$ cat src/rtl/hazard_scoreboard_pkg.sv
// Shared defaults and helpers for the load-latency hazard scoreboard.
package hazard_scoreboard_pkg;

  localparam int DEF_REG_ADDR_W = 4;
  localparam int DEF_NUM_REGS   = 2 ** DEF_REG_ADDR_W;
  localparam int MIN_LOAD_LAT   = 1;
  localparam int MAX_LOAD_LAT   = 15;

  // True when a load latency lies in the supported range.
  function automatic bit load_lat_ok(input int lat);
    return (lat >= MIN_LOAD_LAT) && (lat <= MAX_LOAD_LAT);
  endfunction

  // Countdown width able to hold LOAD_LAT, never narrower than one bit.
  function automatic int cnt_w(input int lat);
    int w;
    w = $clog2(lat + 1);
    return (w < 1) ? 1 : w;
  endfunction

endpackage

$ cat src/rtl/hazard_reg_counter.sv
// One register's pending-load countdown: reload, clear, decrement to zero.
module hazard_reg_counter
  import hazard_scoreboard_pkg::*;
#(
  parameter int CNT_W    = 1,
  parameter int LOAD_VAL = 1
) (
  input  logic clk,
  input  logic rst_n,
  input  logic i_load,
  input  logic i_clear,
  output logic o_busy
);

  localparam logic [CNT_W-1:0] LOAD_CNT = CNT_W'(LOAD_VAL);
  localparam logic [CNT_W-1:0] CNT_ONE  = CNT_W'(1);

  logic [CNT_W-1:0] r_cnt;

  // Reload wins over clear and decrement; otherwise count down and rest at zero.
  always_ff @(posedge clk or negedge rst_n) begin
    if (!rst_n) begin
      r_cnt <= '0;
    end else if (i_load) begin
      r_cnt <= LOAD_CNT;
    end else if (i_clear) begin
      r_cnt <= '0;
    end else if (r_cnt != '0) begin
      r_cnt <= r_cnt - CNT_ONE;
    end
  end

  assign o_busy = (r_cnt != '0);

endmodule

$ cat src/rtl/hazard_scoreboard.sv
// Multi-cycle load-use scoreboard: per-register countdowns, ID stall, stall counter.
module hazard_scoreboard
  import hazard_scoreboard_pkg::*;
#(
  parameter int REG_ADDR_W  = DEF_REG_ADDR_W,
  parameter int NUM_REGS    = DEF_NUM_REGS,
  parameter int LOAD_LAT    = 1,
  parameter int ZERO_REG_EN = 0,
  parameter int STALL_CNT_W = 16
) (
  input  logic                   clk,
  input  logic                   rst_n,
  input  logic                   issue_valid,
  input  logic                   issue_mem_read,
  input  logic                   issue_reg_write,
  input  logic [REG_ADDR_W-1:0]  issue_dst,
  input  logic                   id_valid,
  input  logic                   id_immd,
  input  logic [REG_ADDR_W-1:0]  id_src1,
  input  logic [REG_ADDR_W-1:0]  id_src2,
  input  logic                   flush,
  output logic                   stall,
  output logic [NUM_REGS-1:0]    busy_mask,
  output logic [STALL_CNT_W-1:0] stall_count
);

  localparam int CNT_W = cnt_w(LOAD_LAT);
  localparam logic [STALL_CNT_W-1:0] STALL_ONE = STALL_CNT_W'(1);

  if (!load_lat_ok(LOAD_LAT)) begin : g_bad_lat
    $error("hazard_scoreboard: LOAD_LAT out of range 1..15");
  end
  if (NUM_REGS != (2 ** REG_ADDR_W)) begin : g_bad_regs
    $error("hazard_scoreboard: NUM_REGS must equal 2**REG_ADDR_W");
  end

  logic [NUM_REGS-1:0] w_busy;
  logic [NUM_REGS-1:0] w_load;
  logic [NUM_REGS-1:0] w_clear;
  logic                w_src1_hit;
  logic                w_src2_hit;
  logic                w_stall;
  logic                w_eff_issue;
  logic                w_dst_ok;
  logic [STALL_CNT_W-1:0] r_stall_count;

  // Source match against pending loads; register 0 is exempt when hardwired.
  always_comb begin
    w_src1_hit = w_busy[id_src1];
    w_src2_hit = w_busy[id_src2];
    if (ZERO_REG_EN != 0) begin
      if (id_src1 == '0) w_src1_hit = 1'b0;
      if (id_src2 == '0) w_src2_hit = 1'b0;
    end
    w_stall     = id_valid & ~flush & (w_src1_hit | (~id_immd & w_src2_hit));
    w_eff_issue = issue_valid & ~w_stall & ~flush;
    w_dst_ok    = !((ZERO_REG_EN != 0) && (issue_dst == '0));
  end

  // Per-register decode of the effective issue into reload / clear strobes.
  always_comb begin
    w_load  = '0;
    w_clear = '0;
    for (int r = 0; r < NUM_REGS; r++) begin
      if (w_eff_issue && issue_reg_write && (issue_dst == REG_ADDR_W'(r))) begin
        w_load[r]  = issue_mem_read & w_dst_ok;
        w_clear[r] = ~issue_mem_read;
      end
    end
  end

  for (genvar g = 0; g < NUM_REGS; g++) begin : g_reg
    hazard_reg_counter #(
      .CNT_W    (CNT_W),
      .LOAD_VAL (LOAD_LAT)
    ) u_cnt (
      .clk     (clk),
      .rst_n   (rst_n),
      .i_load  (w_load[g]),
      .i_clear (w_clear[g]),
      .o_busy  (w_busy[g])
    );
  end

  // Saturating count of cycles spent stalled.
  always_ff @(posedge clk or negedge rst_n) begin
    if (!rst_n) begin
      r_stall_count <= '0;
    end else if (w_stall && (r_stall_count != '1)) begin
      r_stall_count <= r_stall_count + STALL_ONE;
    end
  end

  assign stall       = w_stall;
  assign busy_mask   = w_busy;
  assign stall_count = r_stall_count;

endmodule

$ cat config.mk
export PLATFORM = ihp-sg13g2
export DESIGN_NAME = hazard_scoreboard
export DESIGN_NICKNAME = d
export VERILOG_FILES = /design/src/rtl/hazard_scoreboard_pkg.sv /design/src/rtl/hazard_reg_counter.sv /design/src/rtl/hazard_scoreboard.sv
export SDC_FILE = /design/constraint.sdc
export NUM_CORES = 1
export LEC_CHECK = 0
export ABC_CLOCK_PERIOD_IN_PS = 2200
export BUFFER_PORTS_ARGS = -buffer_cell sg13g2_buf_2
export CAP_MARGIN = 0
export CORE_MARGIN = 20
export CORE_UTILIZATION = 43
export DETAILED_ROUTE_END_ITERATION = 10
export PLACE_DENSITY = 0.69
export RECOVER_POWER = 50
export SLEW_MARGIN = 10
export SYNTH_ARGS = -nofsm -noshare
export SYNTH_HDL_FRONTEND = slang
export SYNTH_HIERARCHICAL = 1
export SYNTH_SLANG_ARGS = --single-unit
$ cat constraint.sdc
create_clock -name clk -period 2.2 [get_ports clk]
set_clock_uncertainty 0.15 [all_clocks]
set_input_delay 0.55 -clock clk [delete_from_list [all_inputs] [get_ports clk]]
set_output_delay 0.55 -clock clk [all_outputs]
set_load 0.01 [all_outputs]
==> results of run 1 <==
sequential cells by signal, summed over array words and instances (netlist names):
signal / flops
g.u_cnt/o_busy: 16
stall_count: 16
layout make-up:
type,count,area share (%)
Sequential cell,32,43.2
Inverter,4,0.600
Clock buffer,9,3.60
Multi-Input combinational cell,107,37.7
Timing Repair Buffer,65,14.9
cells in the final DEF (no fill, tap or decap):
cell type,instances
nand2_1,6
buf_2,34
dfrbpq_1,32
and3_1,2
nand2b_1,8
and4_1,3
or2_1,3
and2_2,1
xor2_1,2
nand3_1,4
mux2_1,6
buf_1,30
nor3_1,10
xnor2_1,11
or3_1,1
nor3_2,1
nand4_1,18
and2_1,5
nor2b_1,5
nor2_1,4
mux4_1,7
nor4_1,10
inv_1,4
buf_4,10
worst max path at each step:
| stage | end | slack (ns) | cells past startpoint |
|---|---|---|---|
| after floorplan | stall | 0.02 | 9 |
| after global placement | stall | 0.05 | 6 |
| after detailed placement | stall | 0.003 | 6 |
| after CTS | stall | 0.04 | 6 |
| after global routing | stall | 0.007 | 7 |
| final | stall | 0.07 | 6 |
power by group:
| part | total, mW | internal, mW | switching, mW |
|---|---|---|---|
| clock network | 0.279 | 0.149 | 0.130 |
| registers | 0.844 | 0.823 | 0.0212 |
| logic | 0.102 | 0.0537 | 0.0478 |
metrics by stage:
stage | util [%] | instances
floorplan | - | 161
global placement | 52.0 | 208
detailed placement | 52.0 | 208
CTS | 54.0 | 217
global route | 53.5 | 217
finish | 53.5 | 217
worst max-delay path: stages:
cell	delay, ns
buf_4	0.10
mux4_1	0.24
mux4_1	0.19
or3_1	0.16
and2_2	0.11
buf_2	0.08
repair_timing:
| action | CTS | global route |
|---|---|---|
| endpoints found under the setup margin | 1 | 1 |
| pin swaps | 0 | 1 |
| resized for setup | 1 | 1 |
per-layer routing:
layer   vias to the layer above  wire length (um)  share of wire [%]  track usage, %
Metal1                      723                 -                  -               -
Metal3                       32              2590                 41            8.22
Metal4                        0               188                3.0           0.508
Metal2                      667              3550                 56            15.0
Metal5                        -                 0                  0               0
==> flow_summary.yaml, run 1 <==
run_status:
  status: "complete, no violations"
global_routing:
  overflow: 0
  grt_pass1_wl_um: 9790
  antenna_found_initial: 0
  track_usage_pct: 5.69
  grt_pass1_vias: 1466
  grt_start_max_net_pins: 9
finish:
  drive_gt1_share_pct: 21.2
  seqCellArea_mm2: 0.00157
  num-fill-cells: 391
  area_growth_pct: 14.6
  final_area_mm2: 0.00363
  diodes: 0
  finalNetCount: 239
  multi_input_area_mm2: 0.00137
sta:
  rsz0062_at_grt: "false"
  maxSlewViolCount: 0
  slew_headroom_pct: 83.8
  fin_ws_ns: 0.0698
  tightest_slew_ns: 0.407
  drv_fanout: 0
  finalSetupViolCount: 0
  hold_violations: 0
  min_period_ns: 2.13
  post-route-period-util_pct: 96.8
  whs_ns: 0.141
  setup_tns_ns: 0
  max_freq_mhz: 469
routing:
  totalWireLength_um: 6330
  routedWlPerCell_um: 29.2
  ant_nets: 0
  via_per_inst: 6.55
  via_count: 1422
  dr.pass1.iters: 4
  route.detailed.drc: 0
  drt_iter0_drc: 84
placement:
  dp_hpwl_um: 5180
  portBuffers: 52
  placed_cell_area_mm2: 0.00352
  place_ws_ns: 0.00332
  place_congestion: 0.521
clocking:
  holdBufCountCts: 0
  cts-buffers-inserted: 9
  postCtsSetupBuffers: 0
  path_clk_slew_ns: 0.03
  cts-root-buf: "buf_4"
  clock_sinks: 32
  htree_levels: 3
  clock_latency_ns: 0.22
  clockBufferDepth: 2
  cts_tree: "built"
power_and_ir_drop:
  p_total_mw: 1.23
  p_per_area_mw_per_mm2: 338
  vdd_ir_drop_max_v: 0.00178
  leakage_nw: 211
critical_path:
  cp-end-kind: "output port"
  worstPathArrival_ns: 1.43
  worstReg2RegStart: "stall_count[1]$_DFFE_PN0P_"
  crit_start: "id_src1[2]"
  regToRegEndpoint: "stall_count[9]$_DFFE_PN0P_"
  crit_fanout: 4
  reg2reg_slack_ns: 0.42
  path_class: "input pin to output port"
  r2r_cells: 7
  worstPathRequired_ns: 1.50
  cp-start-kind: "input pin"
floorplan:
  fp.dieH_um: 126
  dieArea_mm2: 0.0158
  core_mm2: 0.00678
  die_w_um: 126
  rows: 21
  initial_core_util_pct: 46.7
  io_pins: 53
  num_tap_cells: 0
flow_run:
  max_cap_violations: 0
synthesis:
  synth_area_mm2: 0.00317
  syn-num-nets: 181
  syn_area_per_cell_um2: 19.7
  syn_inst: 161
  yosys_warnings: 19
min_path:
  min_from: "stall_count[5]$_DFFE_PN0P_"
  hp-class: "flip-flop to flip-flop"
  min_to: "stall_count[5]$_DFFE_PN0P_"
  min_delay_path_depth: 1
(Power assumes the default switching activity.)
==> run 2: changes to the inputs <==
--- a/config.mk
+++ b/config.mk
@@ -12,7 +12,7 @@
 export CORE_UTILIZATION = 43
 export DETAILED_ROUTE_END_ITERATION = 10
 export PLACE_DENSITY = 0.69
-export RECOVER_POWER = 50
+export SKIP_CTS_REPAIR_TIMING = 1
 export SLEW_MARGIN = 10
 export SYNTH_ARGS = -nofsm -noshare
 export SYNTH_HDL_FRONTEND = slang
==> run 2 against run 1 <==
Sequential power about the same. Sequential share of layout area decreased by 0.39 points. Critical path depth unchanged. Sequential cell count unchanged. Maximum frequency increased by 0.14%. Die area unchanged. Global-route usage about the same. Worst hold slack improved by 0.00091 ns. Non-clock buffer count unchanged. Routed wire length about the same.
==> flow_summary.yaml, run 2 (same netlist as run 1, synthesis figures left out) <==
sta:
  post-route-period-util_pct: 96.7
  slew_headroom_pct: 83.8
  maxSlewViolCount: 0
  whs_ns: 0.142
  hold_violations: 0
  rsz0062_at_grt: "false"
  drv_fanout: 0
  finalSetupViolCount: 0
  tightest_slew_ns: 0.407
  max_freq_mhz: 470
  min_period_ns: 2.13
global_routing:
  antenna_found_initial: 0
  grt_pass1_vias: 1460
  grt_start_max_net_pins: 9
  overflow: 0
  grt_pass1_wl_um: 9780
  track_usage_pct: 5.68
routing:
  totalWireLength_um: 6330
  via_count: 1440
  route.detailed.drc: 0
  drt_iter0_drc: 73
  dr.pass1.iters: 4
  ant_nets: 0
  via_per_inst: 6.64
  routedWlPerCell_um: 29.2
critical_path:
  path_delay_family: "multiplexers"
  crit_chain: "buf_4, mux4_1, mux4_1, or3_1, and2_2, buf_2"
  path_buf_inv: 2
  cp-start-kind: "input pin"
  path_class: "input pin to output port"
  crit_start: "id_src1[2]"
  worst_path_largest_cell_delay_ns: 0.24
  crit_fanout: 4
  regToRegEndpoint: "stall_count[9]$_DFFE_PN0P_"
  reg2reg_slack_ns: 0.42
  worstPathRequired_ns: 1.50
  cp-end-kind: "output port"
  worst_path_max_delay_cell: "mux4_1"
  crit_end: "stall"
  cp.depth: 6
  r2r_cells: 7
  worstPathArrival_ns: 1.43
  cpMostUsedCell: "mux4_1"
  worstReg2RegStart: "stall_count[1]$_DFFE_PN0P_"
flow_run:
  max_cap_violations: 0
floorplan:
  num_tap_cells: 0
  die_w_um: 126
  initial_core_util_pct: 46.7
  fp.dieH_um: 126
  core_mm2: 0.00678
  io_pins: 53
  dieArea_mm2: 0.0158
  rows: 21
power_and_ir_drop:
  leakage_nw: 212
  vdd_ir_drop_max_v: 0.00232
  p_per_area_mw_per_mm2: 335
placement:
  place_congestion: 0.521
  placed_cell_area_mm2: 0.00352
  dp_hpwl_um: 5180
  portBuffers: 52
clocking:
  clock_sinks: 32
  cts_tree: "built"
  cts-root-buf: "buf_4"
  cts-buffers-inserted: 9
  clockBufferDepth: 2
  htree_levels: 3
  path_clk_slew_ns: 0.03
  clock_latency_ns: 0.22
finish:
  final_area_mm2: 0.00366
  final_common_cell: "buf_2"
  diodes: 0
  drive_gt1_share_pct: 29.5
  area_growth_pct: 15.6
  final_cell_mix: "buf_2, dfrbpq_1, nand4_1"
  finalNetCount: 239
run_status:
  status: "complete, no violations"
min_path:
  hp-class: "flip-flop to flip-flop"
[run 2: changes by cell type in the layout (fill, tap and decap cells not counted)]
cell	before	now
buf_2	34	52
buf_1	30	12
[run 2: layer usage]
metal / track usage, % / up-vias / routed length (um)
Metal5: 0 / - / 0
Metal4: 0.358 / 0 / 220
Metal3: 8.22 / 43 / 2550
Metal2: 15.0 / 672 / 3560
Metal1: - / 725 / -
[run 2: worst min path at each step]
| stage | startpoint | end | cells past startpoint |
|---|---|---|---|
| CTS | stall_count[5]$_DFFE_PN0P_ | stall_count[5]$_DFFE_PN0P_ | 1 |
| floorplan | stall_count[11]$_DFFE_PN0P_ | stall_count[11]$_DFFE_PN0P_ | 1 |
| global placement | stall_count[7]$_DFFE_PN0P_ | stall_count[7]$_DFFE_PN0P_ | 1 |
| global route | stall_count[5]$_DFFE_PN0P_ | stall_count[5]$_DFFE_PN0P_ | 1 |
| detailed placement | stall_count[5]$_DFFE_PN0P_ | stall_count[5]$_DFFE_PN0P_ | 1 |
| finish | stall_count[5]$_DFFE_PN0P_ | stall_count[5]$_DFFE_PN0P_ | 1 |
[run 2: stage by stage]
| step | power [mW] | util [%] | instances | setup slack [ns] | TNS (ns) |
|---|---|---|---|---|---|
| floorplan | 0.910 | - | 161 | 0.0151 | 0 |
| global placement | 0.955 | 52.0 | 208 | 0.0544 | 0 |
| detailed placement | 0.960 | 52.0 | 208 | 0.00332 | 0 |
| CTS | 1.24 | 53.9 | 217 | -0.00292 | -0.00292 |
| global route | 1.27 | 54.0 | 217 | 0.00707 | 0 |
| finish | 1.23 | 54.0 | 217 | 0.0727 | 0 |
[run 2: final cells by class]
cell class / instances / area (um2)
Clock buffer: 9 / 131
Fill cell: 380 / 3120
Inverter: 4 / 21.8
Multi-Input combinational cell: 107 / 1370
Sequential cell: 32 / 1570
Timing Repair Buffer: 65 / 573
[run 2: power breakdown]
group	switching, mW	internal [mW]	total [mW]
clock	0.129	0.149	0.278
sequential	0.0212	0.823	0.845
combinational	0.0477	0.0557	0.103
==> run 3: changes to the inputs <==
--- a/config.mk
+++ b/config.mk
@@ -5,13 +5,15 @@
 export SDC_FILE = /design/constraint.sdc
 export NUM_CORES = 1
 export LEC_CHECK = 0
-export ABC_CLOCK_PERIOD_IN_PS = 2200
+export ABC_CLOCK_PERIOD_IN_PS = 1700
 export BUFFER_PORTS_ARGS = -buffer_cell sg13g2_buf_2
 export CAP_MARGIN = 0
+export CELL_PAD_IN_SITES_DETAIL_PLACEMENT = 0
+export CELL_PAD_IN_SITES_GLOBAL_PLACEMENT = 1
 export CORE_MARGIN = 20
-export CORE_UTILIZATION = 43
+export CORE_UTILIZATION = 39
 export DETAILED_ROUTE_END_ITERATION = 10
-export PLACE_DENSITY = 0.69
+export PLACE_DENSITY = 0.8
 export SKIP_CTS_REPAIR_TIMING = 1
 export SLEW_MARGIN = 10
 export SYNTH_ARGS = -nofsm -noshare
==> constraint.sdc (replaced) <==
create_clock -name clk -period 1.7 [get_ports clk]
set_clock_uncertainty 0.15 [all_clocks]
set_input_delay 0.425 -clock clk [delete_from_list [all_inputs] [get_ports clk]]
set_output_delay 0.425 -clock clk [all_outputs]
set_load 0.01 [all_outputs]
==> run 3 against run 2 <==
The run now ends with setup timing unresolved. First-iteration DRC count shrank 45%. Clock power grew 25%. Global-route usage shrank 0.79 points. Total power grew 30%. Count of clock-buffer cells in the layout is the same. Cell area grew 4.5%. Largest power group unchanged.
==> flow_summary.yaml, run 3 (same netlist as run 1, synthesis figures left out) <==
critical_path:
  cp-start-kind: "input pin"
  regToRegEndpoint: "g_reg[8].u_cnt/o_busy$_DFF_PN0_"
  crit_chain: "buf_16, mux4_1, mux4_1, or3_1, and2_1, buf_2"
  reg2reg_slack_ns: 0.18
  worst_path_max_delay_cell: "mux4_1"
  path_class: "input pin to output port"
  crit_fanout: 4
  worstReg2RegStart: "g_reg[1].u_cnt/o_busy$_DFF_PN0_"
  r2r_cells: 7
  cp-end-kind: "output port"
  worstPathArrival_ns: 1.23
  cpMostUsedCell: "mux4_1"
  worstPathRequired_ns: 1.12
  worst_path_largest_cell_delay_ns: 0.21
min_path:
  hp-class: "flip-flop to flip-flop"
  min_delay_path_depth: 1
  min_from: "stall_count[7]$_DFFE_PN0P_"
  min_to: "stall_count[7]$_DFFE_PN0P_"
global_routing:
  grt_pass1_vias: 1483
  overflow: 0
  grt_pass1_wl_um: 9190
  antenna_found_initial: 0
  track_usage_pct: 4.89
  grt_start_max_net_pins: 9
floorplan:
  num_tap_cells: 0
  fp.dieH_um: 130
  die_w_um: 130
  rows: 23
  core_mm2: 0.00780
  io_pins: 53
  dieArea_mm2: 0.0169
  initial_core_util_pct: 40.6
finish:
  num-fill-cells: 462
  finalNetCount: 247
  multi_input_area_mm2: 0.00140
  final_cell_mix: "buf_2, dfrbpq_1, nand4_1"
  diodes: 0
  drive_gt1_share_pct: 31.1
  final_cells: 225
  final_common_cell: "buf_2"
  final_area_mm2: 0.00383
  seqCellArea_mm2: 0.00157
  area_growth_pct: 20.9
sta:
  rsz0062_at_grt: "true"
  hold_violations: 0
  whs_ns: 0.146
  maxSlewViolCount: 0
  finalSetupViolCount: 1
  tightest_slew_ns: 0.208
  setup_tns_ns: -0.109
  fin_ws_ns: -0.109
  max_freq_mhz: 553
  slew_headroom_pct: 91.7
  drv_fanout: 0
  min_period_ns: 1.81
  post-route-period-util_pct: 106
clocking:
  cts-buffers-inserted: 9
  path_clk_slew_ns: 0.03
  clock_latency_ns: 0.22
  cts_tree: "built"
  clock_sinks: 32
  htree_levels: 3
  cts-root-buf: "buf_4"
  clockBufferDepth: 2
placement:
  placedCellCount: 216
  dp_hpwl_um: 4880
  placed_cell_area_mm2: 0.00362
  place_congestion: 0.559
  portBuffers: 52
  place_ws_ns: -0.232
routing:
  wl_metal3_um: 2690
  routedWlPerCell_um: 26.1
  drt_iter0_drc: 40
  ant_nets: 0
  highest_layer: "Metal4"
  wl_metal4_um: 25
  via_count: 1361
  dr.pass1.iters: 4
  drt-metal2-wl_um: 3160
  route.detailed.drc: 0
  via_per_inst: 6.05
  totalWireLength_um: 5880
flow_run:
  max_cap_violations: 0
power_and_ir_drop:
  p_per_area_mw_per_mm2: 415
  vdd_ir_drop_max_v: 0.00200
  leakage_nw: 268
run_status:
  status: "finished with violations"
  failed_checks: "setup timing"
run 3: changes by cell type in the layout (fill, tap and decap cells not counted), sizes merged:
cell / before / now
buf: 74 / 82
run 3: metrics by stage:
| step | power, mW | utilization (%) |
|---|---|---|
| after CTS | 1.59 | 48.1 |
| final | 1.59 | 49.0 |
| after floorplan | 1.18 | - |
| after global routing | 1.64 | 49.0 |
| after global placement | 1.25 | 46.4 |
| after detailed placement | 1.25 | 46.4 |
run 3: how the worst max path moves through the flow:
stage / startpoint / to / cells past startpoint
2_1_floorplan: id_src1[2] / stall / 8
3_3_place_gp: id_src1[2] / g_reg[8].u_cnt/o_busy$_DFF_PN0_ / 8
3_5_place_dp: id_src1[2] / g_reg[13].u_cnt/o_busy$_DFF_PN0_ / 8
4_1_cts: id_src1[2] / stall / 6
5_1_grt: id_src2[2] / stall / 7
6_report: id_src1[2] / stall / 6
run 3: final cells by class:
cell class	instances	share of cell area, %
Multi-Input combinational cell	107	36.6
Clock buffer	9	3.41
Inverter	4	0.569
Timing Repair Buffer	73	18.5
Sequential cell	32	41.0
run 3: worst max-delay path: cells and delay by family:
| kind | cells | cell delay, ns |
|---|---|---|
| buf+inv | 2 | 0.15 |
| mux | 2 | 0.40 |
| simple gates | 2 | 0.27 |
run 3: power by group:
part	internal (mW)	switching [mW]
Combinational	0.0819	0.0636
Clock	0.193	0.154
Sequential	1.07	0.0292
Total	1.34	0.247
run 3: per-layer routing:
layer   up-vias  GRT usage, %
Metal5        -             0
Metal4        0             0
Metal3        4          7.61
Metal2      612          12.6
Metal1      745             -
